File: config.mk
export PLATFORM = ihp-sg13g2
export DESIGN_NAME = bm_update_ctrl_flat
export DESIGN_NICKNAME = d
export VERILOG_FILES = /design/src/rtl/bm_update_ctrl_if.sv /design/src/rtl/bm_update_ctrl.sv /design/src/flat_wrapper.sv
export SDC_FILE = /design/constraint.sdc
export NUM_CORES = 1
export LEC_CHECK = 0
export ABC_CLOCK_PERIOD_IN_PS = 900
export BUFFER_PORTS_ARGS = -buffer_cell sg13g2_buf_4
export CAP_MARGIN = 10
export CORE_MARGIN = 24
export CORE_UTILIZATION = 40
export DETAILED_ROUTE_END_ITERATION = 7
export GPL_ROUTABILITY_DRIVEN = 0
export PLACE_DENSITY_LB_ADDON = 0.08
export SYNTH_ARGS = -nofsm -noshare
export SYNTH_HDL_FRONTEND = slang
export SYNTH_SLANG_ARGS = --single-unit
File: constraint.sdc
create_clock -name clk -period 0.9 [get_ports clk]
set_input_delay 0.225 -clock clk [delete_from_list [all_inputs] [get_ports clk]]
set_output_delay 0.225 -clock clk [all_outputs]
set_load 0.01 [all_outputs]
File: src/rtl/bm_update_ctrl_if.sv
// Update-request channel of the block-match CAM update engine.
// The requester drives the request fields; the engine returns ready and the done/err pulses.
interface bm_update_ctrl_if #(
  parameter int unsigned IDX_W = 5
);
  logic             req_valid;
  logic             req_ready;
  logic             req_op;
  logic [IDX_W-1:0] req_idx;
  logic [23:0]      req_key;
  logic             done;
  logic             err;

  modport master (
    output req_valid, req_op, req_idx, req_key,
    input  req_ready, done, err
  );

  modport slave (
    input  req_valid, req_op, req_idx, req_key,
    output req_ready, done, err
  );
endinterface

File: src/rtl/bm_update_ctrl.sv
// Update engine and address mux for a LUTRAM CAM bank of 24-bit block-match columns.
// A write or delete sweeps all 64 addresses of one column while searches are held off.
module bm_update_ctrl #(
  parameter int unsigned ENTRIES = 32,
  parameter int unsigned IDX_W   = $clog2(ENTRIES)
) (
  input  logic               clk,
  input  logic               rst_n,
  bm_update_ctrl_if.slave    req,
  input  logic [23:0]        srch_key,
  output logic               srch_ready,
  output logic [ENTRIES-1:0] bm_we,
  output logic [5:0]         bm_addra,
  output logic [5:0]         bm_addrb,
  output logic [5:0]         bm_addrc,
  output logic [5:0]         bm_addrd,
  output logic [3:0]         bm_di
);
  localparam int unsigned SL_W     = 6;
  localparam int unsigned N_SLICES = 4;
  localparam logic [SL_W-1:0] LAST_ADDR = SL_W'(63);

  typedef enum logic [1:0] {IDLE, SWEEP, DONE} state_t;

  state_t           state;
  logic [SL_W-1:0]  cnt;
  logic             op_q;
  logic [IDX_W-1:0] idx_q;
  logic [23:0]      key_q;
  logic             done_q;
  logic             err_q;
  logic             in_range;
  logic             sweeping;

  assign in_range = (32'(idx_q) < ENTRIES);
  assign sweeping = (state == SWEEP);

  // Sequencer: latch request, sweep 64 addresses, then one DONE cycle.
  always_ff @(posedge clk or negedge rst_n) begin
    if (!rst_n) begin
      state  <= IDLE;
      cnt    <= '0;
      op_q   <= 1'b0;
      idx_q  <= '0;
      key_q  <= '0;
      done_q <= 1'b0;
      err_q  <= 1'b0;
    end else begin
      done_q <= 1'b0;
      err_q  <= 1'b0;
      case (state)
        IDLE: begin
          if (req.req_valid) begin
            op_q  <= req.req_op;
            idx_q <= req.req_idx;
            key_q <= req.req_key;
            cnt   <= '0;
            state <= SWEEP;
          end
        end
        SWEEP: begin
          cnt <= cnt + SL_W'(1);
          if (cnt == LAST_ADDR) begin
            state  <= DONE;
            done_q <= 1'b1;
            err_q  <= !in_range;
          end
        end
        DONE:    state <= IDLE;
        default: state <= IDLE;
      endcase
    end
  end

  assign req.req_ready = (state == IDLE);
  assign req.done      = done_q;
  assign req.err       = err_q;
  assign srch_ready    = (state == IDLE);

  // Slice-d port is shared: sweep counter during update, search key otherwise.
  assign bm_addra = srch_key[5:0];
  assign bm_addrb = srch_key[11:6];
  assign bm_addrc = srch_key[17:12];
  assign bm_addrd = sweeping ? cnt : srch_key[23:18];

  assign bm_we = (sweeping && in_range) ? (ENTRIES'(1) << idx_q) : '0;

  // One-hot bitmap: a slice bit is set only at the address equal to its key slice.
  always_comb begin
    bm_di = '0;
    for (int i = 0; i < int'(N_SLICES); i++) begin
      if (sweeping && !op_q && (cnt == key_q[SL_W*i +: SL_W])) bm_di[i] = 1'b1;
    end
  end
endmodule
File: src/flat_wrapper.sv
// flat-port wrapper written by rule: the top's interface ports become plain ports
module bm_update_ctrl_flat 
#(
  parameter int unsigned ENTRIES = 32,
  parameter int unsigned IDX_W   = $clog2(ENTRIES)
)
  (clk, rst_n, srch_key, srch_ready, bm_we, bm_addra, bm_addrb, bm_addrc, bm_addrd, bm_di, req_req_valid, req_req_op, req_req_idx, req_req_key, req_req_ready, req_done, req_err);
  bm_update_ctrl_if #(.IDX_W(IDX_W)) req_i ();
  input  logic clk;
  input  logic rst_n;
  input  logic [23:0] srch_key;
  output logic srch_ready;
  output logic [ENTRIES-1:0] bm_we;
  output logic [5:0] bm_addra;
  output logic [5:0] bm_addrb;
  output logic [5:0] bm_addrc;
  output logic [5:0] bm_addrd;
  output logic [3:0] bm_di;
  input wire logic [$bits(req_i.req_valid)-1:0] req_req_valid;
  input wire logic [$bits(req_i.req_op)-1:0] req_req_op;
  input wire logic [$bits(req_i.req_idx)-1:0] req_req_idx;
  input wire logic [$bits(req_i.req_key)-1:0] req_req_key;
  output wire logic [$bits(req_i.req_ready)-1:0] req_req_ready;
  output wire logic [$bits(req_i.done)-1:0] req_done;
  output wire logic [$bits(req_i.err)-1:0] req_err;
  assign req_i.req_valid = req_req_valid;
  assign req_i.req_op = req_req_op;
  assign req_i.req_idx = req_req_idx;
  assign req_i.req_key = req_req_key;
  assign req_req_ready = req_i.req_ready;
  assign req_done = req_i.done;
  assign req_err = req_i.err;
  bm_update_ctrl #(.ENTRIES(ENTRIES), .IDX_W(IDX_W)) u_core (.clk(clk), .rst_n(rst_n), .req(req_i), .srch_key(srch_key), .srch_ready(srch_ready), .bm_we(bm_we), .bm_addra(bm_addra), .bm_addrb(bm_addrb), .bm_addrc(bm_addrc), .bm_addrd(bm_addrd), .bm_di(bm_di));
endmodule
File: ihp-sg13g2_excerpts/config.mk
# From ihp-sg13g2/config.mk (excerpt)
# A value set with ?= is a default, which the design's own settings replace.
export DONT_USE_CELLS += \
sg13g2_lgcp_1 \
sg13g2_sighold \
sg13g2_slgcp_1 \
sg13g2_dfrbp_2
export IO_PLACER_V ?= Metal2
export IO_PLACER_H ?= Metal3
export MIN_ROUTING_LAYER    ?= Metal2
export MAX_ROUTING_LAYER    ?= Metal5
File: ihp-sg13g2_excerpts/tech.lef
# From ihp-sg13g2/lef/sg13g2_tech.lef (excerpt)
LAYER Metal2
  TYPE ROUTING ;
  DIRECTION VERTICAL ;
  PITCH 0.48 ;
  WIDTH 0.20 ;
END Metal2
LAYER Metal3
  TYPE ROUTING ;
  DIRECTION HORIZONTAL ;
  PITCH 0.42 ;
  WIDTH 0.20 ;
END Metal3
LAYER Metal4
  TYPE ROUTING ;
  DIRECTION VERTICAL ;
  PITCH 0.48 ;
  WIDTH 0.20 ;
END Metal4
LAYER Metal5
  TYPE ROUTING ;
  DIRECTION HORIZONTAL ;
  PITCH 0.42 ;
  WIDTH 0.20 ;
END Metal5
# From ihp-sg13g2/lef/sg13g2_stdcell.lef (excerpt)
SITE CoreSite
  CLASS CORE ;
  SIZE 0.48 BY 3.78 ;
END CoreSite
File: ihp-sg13g2_excerpts/setRC.tcl
# From ihp-sg13g2/setRC.tcl (excerpt)
# kohm/um and pF/um, for estimates until the routed wires are extracted.
set_layer_rc -layer Metal2 -resistance 2.53519E-03 -capacitance 1.69121E-04
set_layer_rc -layer Metal3 -resistance 1.54329E-03 -capacitance 1.82832E-04
set_layer_rc -layer Metal4 -resistance 6.31424E-04 -capacitance 1.66454E-04
set_layer_rc -layer Metal5 -resistance 6.84051E-04 -capacitance 8.57431E-05
set_wire_rc -signal -resistance 2.07259E-03 -capacitance 1.73072E-04
set_wire_rc -clock -resistance 2.48603E-03 -capacitance 1.44812E-04
File: ihp-sg13g2_excerpts/cells.lib
/* Excerpt of the cell library that the flow read, with its values unchanged. It holds, for a
   selection of cell families, the type with the most instances after synthesis of the first run. It
   also covers part of the worst setup path after synthesis of the first run. Delay tables are given
   for some arcs of that path. Further tables are examples, with their first few index points only.
   Other cells, attributes and tables are omitted. */
/* ihp-sg13g2/lib/sg13g2_stdcell_typ_1p20V_25C.lib */
library (sg13g2_stdcell_typ_1p20V_25C) {
  delay_model : table_lookup;
  capacitive_load_unit (1,pf);
  leakage_power_unit : "1pW";
  time_unit : "1ns";
  voltage_unit : "1V";
  nom_temperature : 25;
  nom_voltage : 1.2;
  operating_conditions (sg13g2_stdcell_typ_1p20V_25C) {
    process : 1;
    temperature : 25;
    voltage : 1.2;
  }
  lu_table_template (TIMING_DELAY_7x7ds1) {
    variable_1 : input_net_transition;
    variable_2 : total_output_net_capacitance;
  }
  power_lut_template (passive_POWER_7x1ds1) {
    variable_1 : input_transition_time;
  }
  cell (sg13g2_buf_1) {
    area : 7.2576;
    cell_leakage_power : 110.317;
    pin (X) {
      direction : "output";
      function : "A";
    }
    pin (A) {
      direction : "input";
      capacitance : 0.00226339;
      rise_capacitance : 0.00229273;
      fall_capacitance : 0.00223405;
    }
  }
  cell (sg13g2_buf_2) {
    area : 9.072;
    pin (X) {
      direction : "output";
      function : "A";
      timing () {
        related_pin : "A";
        timing_sense : positive_unate;
        timing_type : combinational;
        cell_rise (TIMING_DELAY_7x7ds1) {
          index_1 ("0.0186, 0.0966, 0.174, 0.3294, 0.6408, 1.263, 2.5074");
          index_2 ("0.001, 0.0468, 0.078, 0.1296, 0.216, 0.36, 0.6");
          values ( \
            "0.0560683, 0.126202, 0.169967, 0.241918, 0.362315, 0.562233, 0.895548", \
            "0.0935084, 0.164723, 0.20844, 0.280341, 0.400506, 0.601202, 0.934418", \
            "0.117733, 0.190429, 0.234213, 0.306203, 0.42641, 0.626761, 0.960431", \
            "0.152792, 0.229717, 0.272788, 0.344359, 0.46425, 0.664215, 0.997503", \
            "0.200937, 0.287749, 0.330368, 0.401223, 0.520785, 0.719891, 1.05289", \
            "0.26609, 0.368462, 0.411913, 0.48229, 0.601108, 0.800279, 1.13212", \
            "0.354724, 0.48041, 0.528316, 0.600564, 0.719995, 0.917843, 1.24889" \
          );
        }
      }
    }
    pin (A) {
      direction : "input";
      capacitance : 0.00261926;
      rise_capacitance : 0.002663;
      fall_capacitance : 0.00257552;
    }
  }
  cell (sg13g2_dfrbpq_1) {
    area : 48.9888;
    cell_leakage_power : 510.516;
    pin (Q) {
      direction : "output";
      function : "IQ";
      timing () {
        related_pin : "CLK";
        timing_sense : non_unate;
        timing_type : rising_edge;
        cell_rise (TIMING_DELAY_7x7ds1) {
          index_1 ("0.0186, 0.0966, 0.174, 0.3294, 0.6408, 1.263, 2.5074");
          index_2 ("0.001, 0.0234, 0.039, 0.0648, 0.108, 0.18, 0.3");
          values ( \
            "0.156312, 0.221556, 0.264872, 0.336742, 0.456284, 0.655461, 0.98727", \
            "0.193883, 0.259702, 0.303134, 0.374646, 0.494267, 0.693571, 1.02603", \
            "0.219552, 0.28525, 0.328671, 0.400172, 0.519756, 0.718981, 1.05283", \
            "0.258003, 0.323679, 0.367198, 0.438686, 0.558207, 0.75734, 1.0894", \
            "0.313349, 0.378983, 0.422406, 0.494019, 0.613563, 0.812697, 1.14462", \
            "0.389671, 0.455303, 0.498808, 0.570266, 0.689911, 0.889149, 1.22102", \
            "0.492522, 0.55849, 0.601935, 0.673454, 0.793027, 0.992345, 1.32417" \
          );
        }
      }
    }
    pin (CLK) {
      direction : "input";
      capacitance : 0.00276968;
      rise_capacitance : 0.00296935;
      fall_capacitance : 0.00253673;
      internal_power () {
        rise_power (passive_POWER_7x1ds1) {
          index_1 ("0.0186, 0.0966, 0.174");
          values ( \
            "0.0110468, 0.0106605, 0.0106869" \
          );
        }
      }
    }
    pin (D) {
      direction : "input";
      capacitance : 0.00141962;
      rise_capacitance : 0.00140953;
      fall_capacitance : 0.00142972;
    }
    pin (RESET_B) {
      direction : "input";
      capacitance : 0.00508666;
      rise_capacitance : 0.00509659;
      fall_capacitance : 0.00507838;
    }
    ff (IQ,IQN) {
      clear : "RESET_B'";
      clocked_on : "CLK";
      next_state : "D";
    }
  }
  cell (sg13g2_mux2_1) {
    area : 18.144;
    cell_leakage_power : 246.339;
    pin (X) {
      direction : "output";
      function : "(!S*A0)+(S*A1)";
    }
    pin (A0) {
      direction : "input";
      capacitance : 0.00278055;
      rise_capacitance : 0.00282301;
      fall_capacitance : 0.00273808;
    }
    pin (A1) {
      direction : "input";
      capacitance : 0.00288461;
      rise_capacitance : 0.0029269;
      fall_capacitance : 0.00284232;
    }
    pin (S) {
      direction : "input";
      capacitance : 0.00505031;
      rise_capacitance : 0.00509659;
      fall_capacitance : 0.00500403;
    }
  }
  cell (sg13g2_nor2_1) {
    area : 7.2576;
    cell_leakage_power : 82.9235;
    pin (Y) {
      direction : "output";
      function : "!(A+B)";
      timing () {
        related_pin : "A";
        timing_sense : negative_unate;
        timing_type : combinational;
        cell_rise (TIMING_DELAY_7x7ds1) {
          index_1 ("0.0186, 0.0966, 0.174, 0.3294, 0.6408, 1.263, 2.5074");
          index_2 ("0.001, 0.0234, 0.039, 0.0648, 0.108, 0.18, 0.3");
          values ( \
            "0.0419479, 0.172917, 0.262696, 0.410879, 0.65908, 1.07259, 1.76256", \
            "0.0656106, 0.20404, 0.294121, 0.442904, 0.691418, 1.10509, 1.79543", \
            "0.078468, 0.231196, 0.322426, 0.471306, 0.720053, 1.13415, 1.82326", \
            "0.0942048, 0.278964, 0.376611, 0.528871, 0.778382, 1.19248, 1.88214", \
            "0.113173, 0.354733, 0.468592, 0.635964, 0.89528, 1.31255, 2.0027", \
            "0.138483, 0.462657, 0.607311, 0.806095, 1.09842, 1.54006, 2.23976", \
            "0.171975, 0.607649, 0.801928, 1.06065, 1.41535, 1.92632, 2.68189" \
          );
        }
      }
    }
    pin (A) {
      direction : "input";
      capacitance : 0.00304068;
      rise_capacitance : 0.00301218;
      fall_capacitance : 0.00306918;
    }
    pin (B) {
      direction : "input";
      capacitance : 0.00291906;
      rise_capacitance : 0.00299277;
      fall_capacitance : 0.00284534;
    }
  }
  cell (sg13g2_xnor2_1) {
    area : 14.5152;
    cell_leakage_power : 194.767;
    pin (Y) {
      direction : "output";
      function : "!(A^B)";
    }
    pin (A) {
      direction : "input";
      capacitance : 0.00562179;
      rise_capacitance : 0.00565498;
      fall_capacitance : 0.0055886;
    }
    pin (B) {
      direction : "input";
      capacitance : 0.00508831;
      rise_capacitance : 0.00510961;
      fall_capacitance : 0.00506701;
    }
  }
}
# --- Word-level counts from Yosys, hierarchy flattened ---
# Cells that the tools add are included.
totals:
  mem_bits_rw: 0
  latchBits: 0
  input_bits: 57
  elab_cells: 40
  reg_bits: 39
  romBits: 0
  output_inout_bits: 64
  n_memories: 0
op_classes:
  div_mod_pow: 0
  mux: 13
  shifts: 1
  multipliers: 0
  bitwise_logic: 0
  n_eq_ne: 8
  n_reduce_logical: 11
  n_lt_le_gt_ge: 0
  n_addsub: 1
ops:
  columns: ["operator", "n"]
  rows:
  - ["two-way mux 32 bit", 1]
  - ["<< shifter 1 x 5 -> 32 bit, first input constant", 1]
  - ["== test 6 bit", 4]
  - ["two-way mux 6 bit", 2]
  - ["one-hot mux 6 bit (2 select lines)", 1]
  - ["adder 6 x 1 -> 6 bit, second input constant", 1]
  - ["== test 6 bit, second input constant", 1]
  - ["two-way mux 1 bit", 6]
  - ["AND reduction 2 bit", 3]
  - ["logical AND 1 bit", 5]
  - ["two-way mux 2 bit", 2]
  - ["inequality test 2 bit, second input constant", 2]
  - ["one-hot mux 2 bit (2 select lines)", 1]
  - ["== test 2 x 1 -> 1 bit, second input constant", 1]
  - ["logical NOT 2 bit", 1]
  - ["nonzero test 2 bit", 1]
  - ["logical NOT 1 bit", 1]

# --- Logic depth before layout (Yosys ltp) ---
# Gate-level depths: netlist of the first run.
logic_depth:
  word_depth: 4
  depth_mapped: 5
  ltp_nobuf: 3

# --- Worst setup path after synthesis of the first run ---
# Ideal clock, no wire load.
synth_path:
  path_type: "register to output"
  from: "reg u_core.state[0]"
  to: "out bm_we[16]"
  slack_ns: -0.098
  t_arrival_ns: 0.773
  required_time_ns: 0.675
  n_path_buf: 1
  path_stages_with_launch: 5
  path_cell_list: "dfrbpq_1 > nor2b_2 > buf_2 > nand3_1 > nor2_1"
synth_between:
  elab_chain_cells: 2
synth_rtl:
  columns: ["element", "line_no", "source"]
  rows:
  - ["from (decl)", "bm_update_ctrl.sv:25", "state_t state;"]
  - ["from (signal assigned)", "bm_update_ctrl.sv:41", "state <= IDLE;"]
  - ["from (signal assigned)", "bm_update_ctrl.sv:58", "state <= SWEEP;"]
  - ["from (signal assigned)", "bm_update_ctrl.sv:64", "state <= DONE;"]
  - ["== test 2 x 1 -> 1 bit", "bm_update_ctrl.sv:36", "assign sweeping = (state == SWEEP);"]
  - ["two-way mux 32 bit", "bm_update_ctrl.sv:86", "assign bm_we = (sweeping && in_range) ? (ENTRIES'(1) << idx_q) : '0;"]
  - ["to (decl)", "flat_wrapper.sv:13", "output logic [ENTRIES-1:0] bm_we;"]
# No other way between the ends.

# --- Final worst setup path of the first run ---
layout_path:
  from: "reg u_core.cnt[0]"
  to: "out bm_di[1]"
layout_between:
  elab_chain_cells: 3
layout_rtl:
  columns: ["element", "line_no", "source"]
  rows:
  - ["from (decl)", "bm_update_ctrl.sv:26", "logic [SL_W-1:0] cnt;"]
  - ["from (signal assigned)", "bm_update_ctrl.sv:62", "cnt <= cnt + SL_W'(1);"]
  - ["== test 6 bit", "bm_update_ctrl.sv:92", "if (sweeping && !op_q && (cnt == key_q[SL_W*i +: SL_W])) bm_di[i] = 1'b1;"]
  - ["logical AND 1 bit", "bm_update_ctrl.sv:92", null]
  - ["two-way mux 1 bit", "bm_update_ctrl.sv:92", null]
  - ["to (decl)", "flat_wrapper.sv:18", "output logic [3:0] bm_di;"]
# No other way between the ends.

# --- Use of the excerpt's cells after synthesis of the first run ---
synth_cell_usage:
  columns: ["cell_type", "n", "area_um2"]
  rows:
  - ["dfrbpq_1", 39, 1910.6]
  - ["mux2_1", 36, 653.2]
  - ["nor2_1", 34, 246.8]
  - ["buf_1", 22, 159.7]
  - ["xnor2_1", 16, 232.2]
  - ["buf_2", 4, 36.3]
  - ["other types (21)", 80, 909.0]
  - ["all cells", 231, 4147.7]

# --- Worst setup path after synthesis of the first run, arc by arc ---
# Ideal clock, no wire load.
synth_launch:
  path_type: "register to output"
  launch_clock_arrival_ns: 0.0000
synth_arcs:
  columns: ["cell_type", "pins", "edge_in_out", "input_slew_ns", "output_load_pF", "arc_delay_ns", "t_out_ns"]
  rows:
  - ["dfrbpq_1", "CLK->Q", "rise->rise", 0.0000, 0.0238, 0.2135, 0.2135]
  - ["nor2b_2", "B_N->Y", "rise->rise", 0.1046, 0.0120, 0.1519, 0.3654]
  - ["buf_2", "A->X", "rise->rise", 0.0705, 0.0353, 0.1340, 0.4995]
  - ["nand3_1", "B->Y", "rise->fall", 0.0825, 0.0120, 0.1448, 0.6443]
  - ["nor2_1", "A->Y", "fall->rise", 0.1282, 0.0100, 0.1288, 0.7731]
synth_path_end:
  t_arrival_ns: 0.7731
  required_time_ns: 0.6750
  slack_ns: -0.0981

==> results of run 1 <==
state kept, by name, summed over array words and instances, names as in the netlist:
register,count
u_core.idx_q,5
u_core.op_q,1
u_core.cnt,6
u_core.key_q,24
u_core.state,2
u_core.req.done,1
metal layers:
metal	up-vias	wire length [µm]	GRT usage, %	share of wire, %
Metal1	1077	-	-	-
Metal2	836	5980	16.1	58
Metal3	6	4260	10.1	41
Metal4	0	30	0	0.29
Metal5	-	0	0	0
timing repair:
item                       CTS  global route
pin swaps                   13             9
resized for setup           56            19
setup endpoints to repair   81            81
setup buffers               10             1
worst max-delay path by stage:
stage                                from  cells after the start        end  slack, ps
after floorplan           u_core.state[0]                      4  bm_we[16]        -60
after global placement      u_core.cnt[2]                      4   bm_di[3]       -170
after detailed placement  u_core.state[0]                      5   bm_we[3]       -180
after CTS                   u_core.cnt[5]                      5   bm_di[2]       -370
after global routing      u_core.state[0]                      5   bm_di[3]       -440
final                       u_core.cnt[0]                      4   bm_di[1]       -360
layout make-up:
type	instances	area (µm²)
clock inverter	1	5.44
tie	1	7.26
timing repair buffer	166	2270
sequential	39	1930
inverter	5	27.2
clock buffer	14	167
multi-input combinational	153	2000
fill	517	3600
cell usage after synthesis, types with 2 or more instances:
library cell and n:
nor4_1 4, nand4_1 7, buf_16 3, nand3_1 11, or2_1 2, nor3_1 2, xor2_1 8, o21ai_1 12
nand2_1 7, buf_1 22, buf_4 4, mux2_1 36, nor2b_1 2, inv_1 5, nand2b_1 5, nor2_1 34
xnor2_1 16, dfrbpq_1 39, buf_2 4
cells by family (layout without fill, tap and decap cells):
| family | Yosys count | count (layout) | synth area share, % |
|---|---|---|---|
| multiplexers | 36 | 36 | 15.7 |
| other | 1 | 1 | 0.175 |
| buffers and inverters | 38 | 186 | 10.1 |
| XOR/XNOR | 24 | 24 | 8.40 |
| AND/OR/NAND/NOR | 80 | 80 | 16.7 |
| AO/OA/AOI/OAI | 13 | 13 | 2.84 |
| flip-flops | 39 | 39 | 46.1 |
metrics by stage:
step,instance area (µm²),hold WS [ps]
after floorplan,4230,297
after CTS,6280,173
after global placement,5700,322
after global routing,6400,158
final,6400,184
after detailed placement,5700,323
where the power goes:
group | switching (W) | internal, W
clock | 0.000402 | 0.000432
combinational | 0.00115 | 0.00160
sequential | 0.000333 | 0.00314
==> run metrics, run 1 <==
die area 22400 µm²; DPL Wire Length 8.40 mm; synthesized area per cell 18.0 µm²; top post-synthesis cells by area dfrbpq_1 (46%), mux2_1 (16%), nor2_1 (5.9%); RSZ-0062 raised after global routing yes; Routed Antenna Nets 0; VDD IR max 15.8 mV; Tot Pwr 0.00706 W; Critical Path RT 670 ps; Worst Path Arrival 1040 ps; CTS tree built; area of the core 10000 µm²; hold path start req_req_key[15]; Period minus WS final 1260 ps; Net count, final 432; vias in the first global route 2174; sequential-to-total area share from yosys stat 46.1%; CP Buf/Inv Count 1; Die Y 150 µm; share of the synthesized area in the top cell type 46.1%; CTS buffer count 9; total negative setup slack -16050 ps; post-DR wirelength/cell 27.1 µm; Worst Hold End u_core.key_q[15]; Via Count 1919; Residual DRC 0; P per Cell Area 1100 nW/µm²; Synth Instances 231; Clk pin slew, worst setup/hold paths 40 ps; max-cap viol count 0; worst-path cell chain xnor2_1 -> nand4_1 -> nor4_2 -> buf_4; DRT Pass-1 Iters 4; worst hold path type in2reg; worst setup path class reg2out; Initial Util 41.5%; H-tree Lvls 3; share of layout cells above drive strength 1 50.1%; n_diodes 0; DP Worst Slack -184 ps; # IOs 121; largest area contributor in the netlist dfrbpq_1; synthesized net count 288; Max clock buf depth 2; CTS Hold Bufs 0; RR Startpoint u_core.state[0]; initial antenna violation count 0; Clk Latency, worst-skew pair 230 ps; CP top delay family simple AND/OR/NAND/NOR gates; GR Util All Layers 6.38%; Fmax 0.792 GHz; violated checks setup timing; Max Transition Viols Final 0; first-pass GRT wire length 15.4 mm; Static Leak 284 nW; Max-Slew Margin vs Limit 90.0%; worst clock skew 7.31 ps; Startpoint Class flip-flop; CP Capture Type output port; CP Max Fanout 5; actual slew at the worst max-slew pin 250 ps; Final Hold Fails 0; Synth Flop Type dfrbpq_1; reg2reg end u_core.key_q[20]; Rows 26; WL final 10.3 mm; Tcrit/Tclk final 140%; Yosys reg bits 39; initial DRC count 92; largest net degree at the start of global routing 9; PortBufs 83; Placed Instances 353; clk sinks 39; Mapped Area 4150 µm²; crit-path max cell delay 230 ps; post-synth cell types 27; most frequent cells in the layout buf_4 (92), buf_1 (43), mux2_1 (36), nor2_2 (33), dfrbpq_1 (31); CP max-delay cell dfrbpq_2; R2R cell count 8; run status finished, violations left; Final Setup Violations 79; Overflow after GRT 0; Die Wd 150 µm; Root Buffer buf_4; reg2reg setup slack -90 ps; setup slack after layout -363 ps; Worst Hold Depth 2; synthesis-to-layout area growth 54.2%; Final Util 64.0%; YS warnings 1; Finished Layout Cells 379; max-fanout violation count 0; commonest non-fill, non-tap cell in the layout buf_4; Vias/cell 5.06; well tap count 0
Power figures use the tool's default switching activity.
==> run 2, diff against run 1 <==
- CORE_UTILIZATION: 40 -> 44
==> run metrics, run 2 (synthesized netlist as in run 1, its figures left out) <==
run status finished, violations left; violated checks setup timing; actual slew at the worst max-slew pin 247 ps (-2.80 ps); Clk Latency, worst-skew pair 220 ps (about the same); Root Buffer buf_4; first-pass GRT wire length 15.0 mm (-2.4%); Multi-input gate area 1980 µm² (-0.91%); final instance area 6340 µm² (-0.88%); Vias/cell 5.16 (+1.9%); n_diodes 0 (unchanged); Critical Path RT 670 ps (about the same); CP Buf/Inv Count 3 (+2); gr busiest metal Metal2; max-cap viol count 0 (unchanged); CTS tree built; Die Y 145 µm (-3.2%); Register Area 1930 µm² (+0.28%); Residual DRC 0 (unchanged); Biggest register u_core.key_q; max reg flops 24 (unchanged); Rows 25 (-3.8%); Clk pin slew, worst setup/hold paths 50 ps (about the same); worst setup path class reg2out; vias in the first global route 2137 (-1.7%); share of layout cells above drive strength 1 48.9% (-1.2 points); worst-path cell chain nor2b_2 -> nand2b_1 -> buf_4 -> buf_1 -> nor4_2 -> buf_4; # IOs 121 (unchanged); Net count, final 426 (-1.4%); Fmax 0.783 GHz (-1.2%); Initial Util 45.3% (+3.8 points); Metal3 Use GR 9.48% (-0.65 points); area of the core 9160 µm² (-8.4%); well tap count 0 (unchanged); worst hold path type in2reg; most frequent cells in the layout buf_4 (85), buf_1 (46), mux2_1 (36), nor2_2 (33), buf_8 (29); worst clock skew 5.89 ps (-1.42 ps); WL final 9.87 mm (-3.9%); post-DR wirelength/cell 26.4 µm (-2.6%); P per Cell Area 1120 nW/µm² (+1.4%); CTS buffer count 9 (unchanged); Max Transition Viols Final 0 (unchanged); Switch Pwr 0.00187 W (-0.77%); crit-path max cell delay 190 ps (-40 ps); clk sinks 39 (unchanged); synthesis-to-layout area growth 52.9%; Max clock buf depth 2 (unchanged); RSZ-0062 raised after global routing yes; VDD IR max 11.5 mV (-27%); Static Leak 241 nW (-15%); GR Util All Layers 6.47% (+0.092 points); Sequential Power Share 49.3% (about the same); Overflow after GRT 0 (unchanged); Top Registers u_core.key_q x24, u_core.cnt x6, u_core.idx_q x5; H-tree Lvls 3 (unchanged); Metal2 Use GR 17.2% (+1.2 points); Final Util 69.2% (+5.2 points); initial DRC count 111 (+21%); PortBufs 83 (unchanged); Fin Hold WS 187 ps (+2.63 ps); Worst Path Arrival 1050 ps (about the same); Max-Slew Margin vs Limit 90.2% (+0.11 points); Period minus WS final 1280 ps (+15.4 ps); total negative setup slack -13220 ps (+2830 ps); Tcrit/Tclk final 142% (+1.7 points); initial antenna violation count 0 (unchanged); Die Wd 145 µm (-3.2%); die area 21100 µm² (-6.2%); Switching Fraction 26.4% (-0.33 points); DRT Pass-1 Iters 4 (unchanged); Finished Layout Cells 374 (-1.3%); CP Capture Type output port; Fillers 430 (-17%); Placed Instances 352 (-0.28%); Startpoint Class flip-flop; CP Max Fanout 4 (-1); commonest non-fill, non-tap cell in the layout buf_4; DPL Wire Length 7.96 mm (-5.2%); setup slack after layout -378 ps (-15.4 ps); CP dominant cell by count buf_4; Comb pwr share 38.7% (-0.3 points); Internal 0.00522 W (+0.93%); CP max-delay cell dfrbpq_2; Routed Antenna Nets 0 (unchanged); largest net degree at the start of global routing 9 (unchanged); max-fanout violation count 0 (unchanged); Metal4 GRT Util 0.0859% (+0.086 points); Final Setup Violations 45 (-43%); Final Hold Fails 0 (unchanged); Clk pwr share 12.0% (+0.2 points); Via Count 1929 (+0.52%); CP top delay family simple AND/OR/NAND/NOR gates; placed cell area 5620 µm² (-1.5%)
-- run 2: cell types whose count changed in the layout (fill, tap and decap cells not counted), sizes merged --
cell,delta
buf,-5
-- run 2: what timing repair did --
action,4_1_cts,5_1_grt
endpoints found under the setup margin,80,81
setup buffers,6,2
pin swaps,13,5
hold buffers,0,0
resized for setup,59,26
-- run 2: stage by stage --
step	total power, W	worst slack, ps
after floorplan	0.00501	-58.4
after global placement	0.00581	-153
after detailed placement	0.00583	-189
after CTS	0.00707	-389
after global routing	0.00750	-476
final	0.00709	-378
-- run 2: path summary, 6_finish.rpt --
kind | start | endpoint | slack, ps | cells past startpoint
worst max-delay path | u_core.state[0] | bm_di[2] | -380 | 6
worst min-delay path | req_req_key[6] | u_core.key_q[6] | 190 | 2
worst max register to register | u_core.cnt[1] | u_core.state[0] | 0 | 5
worst min register to register | u_core.key_q[16] | u_core.key_q[16] | 330 | 1
max in group asynchronous | rst_n | u_core.op_q | 450 | 2
min in group asynchronous | rst_n | u_core.state[0] | 210 | 1
-- run 2: metal layers --
layer,vias up,wire length (µm),share of wire [%]
Metal1,1069,-,-
Metal2,846,5750,58
Metal3,14,4030,41
Metal4,0,88,0.89
Metal5,-,0,0
-- run 2: power groups by stage --
stage / registers, W / clock network (W) / logic, W
5_1_grt: 0.00357 / 0.000949 / 0.00298
2_1_floorplan: 0.00337 / 0 / 0.00164
3_5_place_dp: 0.00350 / 0 / 0.00233
3_3_place_gp: 0.00349 / 0 / 0.00232
6_report: 0.00350 / 0.000853 / 0.00275
4_1_cts: 0.00350 / 0.000877 / 0.00269
-- run 2: final cells by class --
class | count | share of cell area, %
Clock buffer | 15 | 2.75
Clock inverter | 1 | 0.0858
Inverter | 5 | 0.458
Multi-Input combinational cell | 153 | 31.2
Sequential cell | 39 | 30.4
Tie cell | 1 | 0.114
Timing Repair Buffer | 160 | 34.9
==> run 3, diff against run 2 <==
- ABC_CLOCK_PERIOD_IN_PS: 900 -> 1300
- CORE_MARGIN: 24 -> unset
- CORE_UTILIZATION: 44 -> 45
- clock period: 0.9 -> 1.3 ns (I/O delays scaled with it)
==> run metrics, run 3 (synthesized netlist as in run 1, its figures left out) <==
first-pass GRT wire length 13.5 mm (-10%); post-DR wirelength/cell 27.5 µm (+4.1%); CP Capture Type output port; WL final 8.91 mm (-9.8%); actual slew at the worst max-slew pin 271 ps (+24.3 ps); Critical Path RT 980 ps (+310 ps); Final Setup Violations 38 (-16%); commonest non-fill, non-tap cell in the layout buf_4; Clk pin slew, worst setup/hold paths 40 ps (about the same); Max Transition Viols Final 0 (unchanged); P per Cell Area 794 nW/µm² (-29%); Period minus WS final 1400 ps; worst clock skew 3.06 ps (-2.83 ps); worst setup path class reg2out; most frequent cells in the layout buf_4 (93), mux2_1 (36), dfrbpq_1 (33), nor2_1 (25), buf_1 (20); worst hold path type in2reg; Die Wd 131 µm (-9.7%); Switch Pwr 0.00114 W (-39%); die area 17200 µm² (-18%); DRT Pass-1 Iters 4 (unchanged); max reg flops 24 (unchanged); synthesis-to-layout area growth 33.0%; Internal 0.00324 W (-38%); Metal3 wire length 3.73 mm (-7.5%); Top Registers u_core.key_q x24, u_core.cnt x6, u_core.idx_q x5; initial DRC count 82 (-26%); Metal2 WL 5.02 mm (-13%); Clk Latency, worst-skew pair 220 ps (about the same); Net count, final 382 (-10%); Biggest register u_core.key_q; Max clock buf depth 2 (unchanged); n_diodes 0 (unchanged); Routed Antenna Nets 0 (unchanged); # IOs 121 (unchanged); Startpoint Class flip-flop; Switching Fraction 26.0% (-0.36 points); Final Util 61.1% (-8.1 points); max-cap viol count 0 (unchanged); clk sinks 39 (unchanged); GR Util All Layers 7.22% (+0.75 points); DPL Wire Length 7.13 mm (-11%); largest net degree at the start of global routing 9 (unchanged); Tcrit/Tclk final 108%; Die Y 131 µm (-9.7%); Multi-input gate area 1890 µm² (-4.4%); max-fanout violation count 0 (unchanged); run status finished, violations left; well tap count 0 (unchanged); share of layout cells above drive strength 1 39.8% (-9.1 points); Metal4 WL 158 µm (+80%); violated checks setup timing; setup slack after layout -101 ps (+277 ps); CTS buffer count 9 (unchanged); Fmax 0.714 GHz; area of the core 9030 µm² (-1.5%); VDD IR max 7.92 mV (-31%); Root Buffer buf_4; DP Worst Slack 27.0 ps (+216 ps); PortBufs 83 (unchanged); Sequential Power Share 55.4% (+6.1 points); vias in the first global route 1980 (-7.3%); initial antenna violation count 0 (unchanged); Static Leak 264 nW (+9.6%); Overflow after GRT 0 (unchanged); Fillers 472 (+9.8%); Vias/cell 5.54 (+7.4%); Final Hold Fails 0 (unchanged); Clk pwr share 11.8% (-0.2 points); CTS Hold Bufs 0 (unchanged); Via Count 1794 (-7.0%); Worst Path Arrival 1080 ps (+30 ps); H-tree Lvls 3 (unchanged); Rows 25 (unchanged); CP Max Fanout 7 (+3); Initial Util 45.9% (+0.68 points); Residual DRC 0 (unchanged); Max-Slew Margin vs Limit 89.2% (-0.97 points); Comb pwr share 32.7% (-6.0 points); CTS tree built; Register Area 1920 µm² (-0.47%); RSZ-0062 raised after global routing yes
## run 3: changes by cell type in the layout (fill, tap and decap cells not counted), moves of 5 or more
cell,previous run,this run
buf_1,46,20
buf_2,15,8
buf_4,85,93
buf_8,29,4
dfrbpq_1,28,33
dfrbpq_2,11,6
nor2_1,2,25
nor2_2,33,10
## run 3: cell type report
class	count	share of cell area, %
timing repair buffer	116	27.8
sequential	39	34.8
tie	1	0.132
multi-input combinational	153	34.3
clock buffer	9	2.37
clock inverter	1	0.0987
inverter	5	0.493
## run 3: critical path: stages (launching register included)
cell and delay [ps]:
dfrbpq_1 180, nor2b_2 160, buf_8 120, nand3_1 170, nor2_1 100, buf_4 120
## run 3: routing by layer
layer   share of wire (%)  global-route usage (%)
Metal2                 56                    18.7
Metal3                 42                    11.0
Metal4                1.8                   0.248
Metal5                  0                       0
## run 3: timing repair
action                     4_1_cts  5_1_grt
gates resized for setup         27        4
setup buffers                    6        2
cloned                           0        0
pin swaps                       19        6
setup endpoints to repair       42       42
## run 3: power groups by stage
stage	registers (W)	clock network (W)	logic [W]
global placement	0.00244	0	0.00132
floorplan	0.00233	0	0.00109
CTS	0.00244	0.000535	0.00143
finish	0.00243	0.000518	0.00143
detailed placement	0.00244	0	0.00132
global route	0.00248	0.000580	0.00157
## run 3: path summary, 6_finish.rpt
check	startpoint	slack, ps	end	cells past startpoint
max	u_core.state[0]	-100	bm_we[16]	5
min reg2reg	u_core.key_q[4]	330	u_core.key_q[4]	1
max in group asynchronous	rst_n	680	u_core.state[0]	2
min in group asynchronous	rst_n	310	u_core.key_q[5]	1
min	req_req_key[22]	290	u_core.key_q[22]	2
max reg2reg	u_core.state[1]	160	u_core.key_q[2]	5
## run 3: metrics by stage
step           hold WS (ps)  total power (W)  TNS [ps]  area, µm²  std cells
3_5_place_dp            319          0.00376         0       5160        306
3_3_place_gp            314          0.00375         0       5160        306
6_report                289          0.00438     -2740       5520        324
2_1_floorplan           297          0.00341         0       4150        231
4_1_cts                 280          0.00441     -2450       5490        322
5_1_grt                 262          0.00463     -5980       5520        324
